## src/rtl/sync_fifo_prog.sv

```systemverilog
// rtl/sync_fifo_prog.sv - single-clock FIFO with programmable thresholds, count, error flags and flush
module sync_fifo_prog #(
    parameter int DATASIZE = 128,
    parameter int ADDRSIZE = 4,
    parameter int AF_LEVEL = 2**ADDRSIZE - 2,
    parameter int AE_LEVEL = 2,
    parameter int FWFT     = 0
) (
    input  logic                clk,
    input  logic                rst,
    input  logic                clr,
    input  logic                w_en,
    input  logic [DATASIZE-1:0] wdata,
    input  logic                r_en,
    output logic [DATASIZE-1:0] rdata,
    output logic                r_valid,
    output logic                w_full,
    output logic                r_empty,
    output logic                almost_full,
    output logic                almost_empty,
    output logic [ADDRSIZE:0]   count,
    output logic                overflow,
    output logic                underflow
);

    localparam int DEPTH = 2**ADDRSIZE;
    localparam logic [ADDRSIZE:0] DEPTH_C = (ADDRSIZE+1)'(DEPTH);
    localparam logic [ADDRSIZE:0] AF_C    = (ADDRSIZE+1)'(AF_LEVEL);
    localparam logic [ADDRSIZE:0] AE_C    = (ADDRSIZE+1)'(AE_LEVEL);
    localparam logic [ADDRSIZE:0] ONE_C   = (ADDRSIZE+1)'(1);

    logic [DATASIZE-1:0] mem [DEPTH];

    // Pointers carry one extra wrap bit; the low bits address the memory.
    logic [ADDRSIZE:0]   w_ptr;
    logic [ADDRSIZE:0]   r_ptr;
    logic [ADDRSIZE-1:0] w_addr;
    logic [ADDRSIZE-1:0] r_addr;
    logic                wr_ok;
    logic                rd_ok;
    logic [ADDRSIZE:0]   count_next;

    assign w_addr = w_ptr[ADDRSIZE-1:0];
    assign r_addr = r_ptr[ADDRSIZE-1:0];

    // Acceptance uses the registered (pre-edge) flags, so a full FIFO
    // rejects a write even when a read frees a slot in the same cycle.
    assign wr_ok = w_en & ~w_full;
    assign rd_ok = r_en & ~r_empty;

    assign count_next = count + {{ADDRSIZE{1'b0}}, wr_ok} - {{ADDRSIZE{1'b0}}, rd_ok};

    // Storage write; a flush suppresses the write issued in the same cycle.
    always_ff @(posedge clk) begin
        if (wr_ok && !clr) begin
            mem[w_addr] <= wdata;
        end
    end

    // Pointers, occupancy, status flags and sticky error flags.
    always_ff @(posedge clk or posedge rst) begin
        if (rst) begin
            w_ptr        <= '0;
            r_ptr        <= '0;
            count        <= '0;
            w_full       <= 1'b0;
            r_empty      <= 1'b1;
            almost_full  <= 1'b0;
            almost_empty <= 1'b1;
            overflow     <= 1'b0;
            underflow    <= 1'b0;
        end else if (clr) begin
            w_ptr        <= '0;
            r_ptr        <= '0;
            count        <= '0;
            w_full       <= 1'b0;
            r_empty      <= 1'b1;
            almost_full  <= 1'b0;
            almost_empty <= 1'b1;
            overflow     <= 1'b0;
            underflow    <= 1'b0;
        end else begin
            if (wr_ok) begin
                w_ptr <= w_ptr + ONE_C;
            end
            if (rd_ok) begin
                r_ptr <= r_ptr + ONE_C;
            end
            count        <= count_next;
            w_full       <= (count_next == DEPTH_C);
            r_empty      <= (count_next == '0);
            almost_full  <= (count_next >= AF_C);
            almost_empty <= (count_next <= AE_C);
            if (w_en && w_full) begin
                overflow <= 1'b1;
            end
            if (r_en && r_empty) begin
                underflow <= 1'b1;
            end
        end
    end

    if (FWFT == 0) begin : g_std
        logic [DATASIZE-1:0] rdata_q;
        logic                r_valid_q;

        // Registered read: a popped word appears one edge after its r_en.
        always_ff @(posedge clk or posedge rst) begin
            if (rst) begin
                rdata_q   <= '0;
                r_valid_q <= 1'b0;
            end else if (clr) begin
                r_valid_q <= 1'b0;
            end else begin
                r_valid_q <= rd_ok;
                if (rd_ok) begin
                    rdata_q <= mem[r_addr];
                end
            end
        end

        assign rdata   = rdata_q;
        assign r_valid = r_valid_q;
    end else begin : g_fwft
        // Head word is presented directly; r_en acts as the acknowledge.
        assign rdata   = r_empty ? '0 : mem[r_addr];
        assign r_valid = ~r_empty;
    end

endmodule

```

## config.mk

```make
export PLATFORM = asap7
export DESIGN_NAME = sync_fifo_prog
export DESIGN_NICKNAME = d
export VERILOG_FILES = /design/src/rtl/sync_fifo_prog.sv
export SDC_FILE = /design/constraint.sdc
export NUM_CORES = 2
export LEC_CHECK = 0
export ABC_CLOCK_PERIOD_IN_PS = 1220
export BUFFER_PORTS_ARGS = -buffer_cell BUFx4_ASAP7_75t_R
export CAP_MARGIN = 20
export CORE_ASPECT_RATIO = 0.8
export CORE_UTILIZATION = 45
export CORNER = WC
export CTS_BUF_LIST = BUFx16f_ASAP7_75t_R
export CTS_CLUSTER_DIAMETER = 5
export DETAILED_ROUTE_END_ITERATION = 10
export GPL_TIMING_DRIVEN = 0
export PLACE_DENSITY = 0.61
export SLEW_MARGIN = 0
export SYNTH_ARGS = -nofsm -noshare
export SYNTH_HDL_FRONTEND = slang
export SYNTH_SLANG_ARGS = --single-unit
```

## constraint.sdc

```tcl
# times in ps, capacitances in fF
create_clock -name clk -period 1220 [get_ports clk]
set_clock_uncertainty 15 [all_clocks]
set_input_delay 61 -clock clk [delete_from_list [all_inputs] [get_ports clk]]
set_output_delay 61 -clock clk [all_outputs]
set_load 2 [all_outputs]
```

; Yosys cells after proc, flatten, opt, wreduce, memory -nomap -nowiden
; Memories as Yosys holds them, arrays and structs flattened. A register that Yosys moved wholly into a read port is not among the register bits.
; Cells that the tools add are included.
[op_classes]
n_addsub = 4
magnitude_cmp = 2
n_eq_ne = 1
muxes = 16
bitwise = 5
reduce_logical = 10
[op_table]
columns = operator, count
row1 = $mux W5, 5
row2 = $mux W1, 11
row3 = $add A5 B1 Y5 const B, 2
row4 = $reduce_bool A2 Y1, 4
row5 = $add A5 B1 Y5, 1
row6 = $eq A5 B5 Y1 const B, 1
row7 = $ge A5 B4 Y1 const B, 1
row8 = $le A5 B2 Y1 const B, 1
row9 = $logic_not A5 Y1, 1
row10 = $sub A5 B1 Y5, 1
row11 = $logic_and A1 B1 Y1, 3
row12 = $not A1 Y1, 3
row13 = $and A1 B1 Y1, 2
row14 = $reduce_and A2 Y1, 1
row15 = $logic_not A1 Y1, 1
[totals]
reg_bits = 22
ramBits = 2048
out_inout_bits = 140
word_cells = 49
n_memories = 1
[mem_list]
columns = name, depth, word_bits, rd, rd_ports_with_merged_regs, wr, line
row1 = mem, 16, 128, 1, 1, 1, 32  ; logic [DATASIZE-1:0] mem [DEPTH];

; Depth between registers and ports, before layout
[logic_depth]
ltp_word = 6
mapped_depth = 10
ltp_nobuf = 9

; Worst setup path after synthesis
; Ideal clock, no wire load.
[synth_path]
path_kind = register -> register
from = register r_empty
to = register w_full
setup_ps = 35.5
arrival_ps = 511.6
path_slack_ps = 657.9
path_stages_with_launch = 9
path_buffers = 0
path_cell_list = DFFASRHQNx1 -> NAND2x1 -> XNOR2x2 -> OR2x2 -> FAx1 -> XOR2x2 -> XNOR2x2 -> AND3x1 -> AND3x1
[synth_via]
elab_chain_len = 5
[synth_lines]
columns = element, line
row1 = start: declaration, 18  ; output logic r_empty,
row2 = start signal: assignment, 91  ; r_empty <= (count_next == '0);
row3 = $not A1 Y1, 49  ; assign rd_ok = r_en & ~r_empty;
row4 = $and A1 B1 Y1, 49
row5 = $sub A5 B1 Y5, 51  ; assign count_next = count + {{ADDRSIZE{1'b0}}, wr_ok} - {{ADDRSIZE{1'b0}}, rd_ok};
row6 = $eq A5 B5 Y1, 90  ; w_full <= (count_next == DEPTH_C);
row7 = $mux W1, 72  ; end else if (clr) begin
row8 = end signal: assignment, 90
row9 = end: declaration, 17  ; output logic w_full,
; Every way passes these cells.
; A chain may end at the register's enable or synchronous reset.

==> reports/results.tsv <==
metric	value	unit
run status	finished clean	
Final ANT Viol Nets	0	
Root Driver	BUFx16f	
Initial Util	45.3	%
Synth async-reset ratio	6.74	%
vias in the first global route	92300	
Seq/Total Area, Yosys	46.0	%
ranking of synthesized cells by area	DFFHQNx1 (42%), AO21x1 (13%), NOR2x1 (10%)	
diode count	0	
final setup fails	0	
Clock Tree Buf Depth	4	
Finished Layout Cells	13000	
Setup crit start	r_ptr[2]	
#FFs+latches synth	2196	
Hold Violations, Final	0	
PD cells	3960	nW/um2
FF-to-FF End	rdata[64]	
Detailed Routing Iterations Pass 1	4	
Synth warnings	1	
DRC	0	
final HPWL from detailed placement	31700	um
Unique masters post-synth	36	
FF/Latch Area	653	um2
Die Area	3380	um2
WHS	20.9	ps
CORE AREA	3130	um2
total of fill cells in the finished design	15700	
Max Used Layer	M6	
All-Layer GR Usage	15.4	%
Num CTS Buffers	290	
per-cell routed wire length	3.45	um
Crit path depth	7	
critical path cell sequence	INVx1 > AND2x2 > BUFx2 > BUFx2 > OA211x2 > OR4x1 > AO21x1	
RSZ-0062 raised after global routing	false	
most frequent CP cell	BUFx2	
routed wl M4	6260	um
critical path launch point type	flop	
H-tree levels	5	
Vias	108000	
drt total wl	45000	um
count leader, synth	AO21x1	
dpl cells	12000	
DRT iter0 DRCs	2438	
share of the synthesized area in the top cell type	42.1	%
via/cell ratio	8.33	
TritonCTS clock tree	done	
maximum vdd drop	0.00178	V
Synth area leader	DFFHQNx1	
post-layout net count	12400	
R2R Setup Slk	469	ps
area occupied by multi-input gates	645	um2
Leak	20.8	uW
endpoint class of the critical path	flop	
Post-Synthesis Cells	11000	
Synth Flop Type	DFFHQNx1	
Buffers on Ports	272	
HP Start	wdata[82]	
critical path's slowest cell	INVx1	
RR Startpoint	r_ptr[2]	
worst skew pair latency	167	ps
first-pass GRT wire length	61900	um
slew margin rel.	7.97	%
Setup Fix Bufs, Post-CTS	0	
Critical Path AT	856	ps
Die H	52.2	um
clk slew on worst S/H paths	17	ps
synthesis-to-finish area growth	15.7	%
Achievable Freq	1.33	GHz
boundary pin count	273	
reg2reg path depth	7	
Sinks on Clock Net	2196	
total of max-cap violations	0	
Bufs and invs on worst path	3	
Final period util	61.6	%
Hold WC Path Type	input pin to flop	
Slew Viols, Final	0	
Cell Rows	185	
Synth top cells by count	AO21x1 (2054), DFFHQNx1 (2048), NOR2x1 (1675), NAND2x1 (1030), INVx1 (915)	
RD Place Congestion	0.609	
syn_area_per_cell	0.129	um2
Crit path max-delay family	buffers and inverters	
class of the most critical setup path	flop to flop	
share of post-route cells with drive strength above 1	30.1	%
WP data required	1325	ps
Worst path max stage delay	143	ps
min Tclk post-route	751	ps
pin count of the biggest net entering global routing	35	
Worst-Margin Slew	294	ps
gr ovfl total	0	
crit path capture	rdata[64]	
CP max FO	10	
Die X	64.8	um
M3 WL	19600	um
M2 WL	17800	um
Syn Std Cell Area	1420	um2
-- kinds of logic (layout without fill, tap and decap cells) --
family | Yosys count | in the layout | synth area share [%]
xor+xnor | 9 | 9 | 0.102
flops | 2196 | 2196 | 46.0
simple gates | 3401 | 3401 | 21.1
compound gates | 3471 | 3471 | 24.2
fa+ha+maj | 1 | 1 | 0.0144
buf+inv | 1915 | 3239 | 8.52
other cells | 1 | 148 | 0.00308
-- state kept, by name (all words and copies together), names as in the netlist --
name          cells
almost_empty      1
almost_full       1
count             5
mem            2048
overflow          1
r_empty           1
r_ptr             4
r_valid           1
rdata           128
underflow         1
w_full            1
w_ptr             4
-- routing by layer --
layer	vias to the layer above	global-route usage (%)
M4	854	5.61
M2	60600	38.8
M5	14	2.74
M7	-	0
M3	8099	28.5
M6	0	0
M1	38800	-
-- power breakdown --
part           leakage, uW  internal (uW)  switching, uW
Sequential            6.99           2240            199
Combinational         11.2            872            772
Clock                 2.65           1540            865
-- how the worst min path moves through the flow --
| stage | to | depth (start not counted) |
|---|---|---|
| 2_1_floorplan | mem[14][0] | 1 |
| 3_3_place_gp | mem[10][9] | 2 |
| 3_5_place_dp | mem[10][8] | 2 |
| 4_1_cts | mem[12][82] | 5 |
| 5_1_grt | mem[9][82] | 5 |
| 6_report | mem[15][82] | 5 |
-- layout by cell type, fill, tap and decap left out, types with 129 or more instances in the layout --
cell / instances
AND2x2: 273
AO21x1: 2054
BUFx16f: 341
BUFx2: 1309
BUFx3: 169
BUFx4: 272
DFFASRHQNx1: 148
DFFHQNx1: 2048
INVx1: 934
NAND2x1: 1030
NOR2x1: 1675
OA211x2: 769
OA21x2: 384
OR3x1: 262
OR4x1: 129
TIEHIx1: 148
-- timing repair --
item,CTS,global route
hold buffers,523,0
gates resized for setup,0,0
hold endpoints to repair,2146,0
-- area by class of cell --
class	instances	area share, %
clock inverter	187	1.47
multi-input combinational	6882	39.3
tap	557	0.989
timing repair buffer	800	4.11
clock buffer	337	6.59
buffer	995	4.90
tie	148	0.394
inverter	920	2.46
sequential	2196	39.8
-- stage by stage --
step                      area, um2  setup WS (ps)  TNS (ps)  power, uW  util [%]
after global routing           1640            447         0       6650      52.4
after global placement         1470           -189      -379       4080      46.9
after floorplan                1430            242         0       3720         -
after detailed placement       1470            490         0       4090      46.9
final                          1640            469         0       6500      52.4
after CTS                      1640            472         0       6490      52.4
-- worst reg2reg max path, delay by kind of cell, from the launching register on --
kind	cells	stage delay (ps)
compound gates	2	114
buf+inv	3	372
simple gates	2	109
flops	1	97
Note: power is estimated with default switching activity, not from simulation.
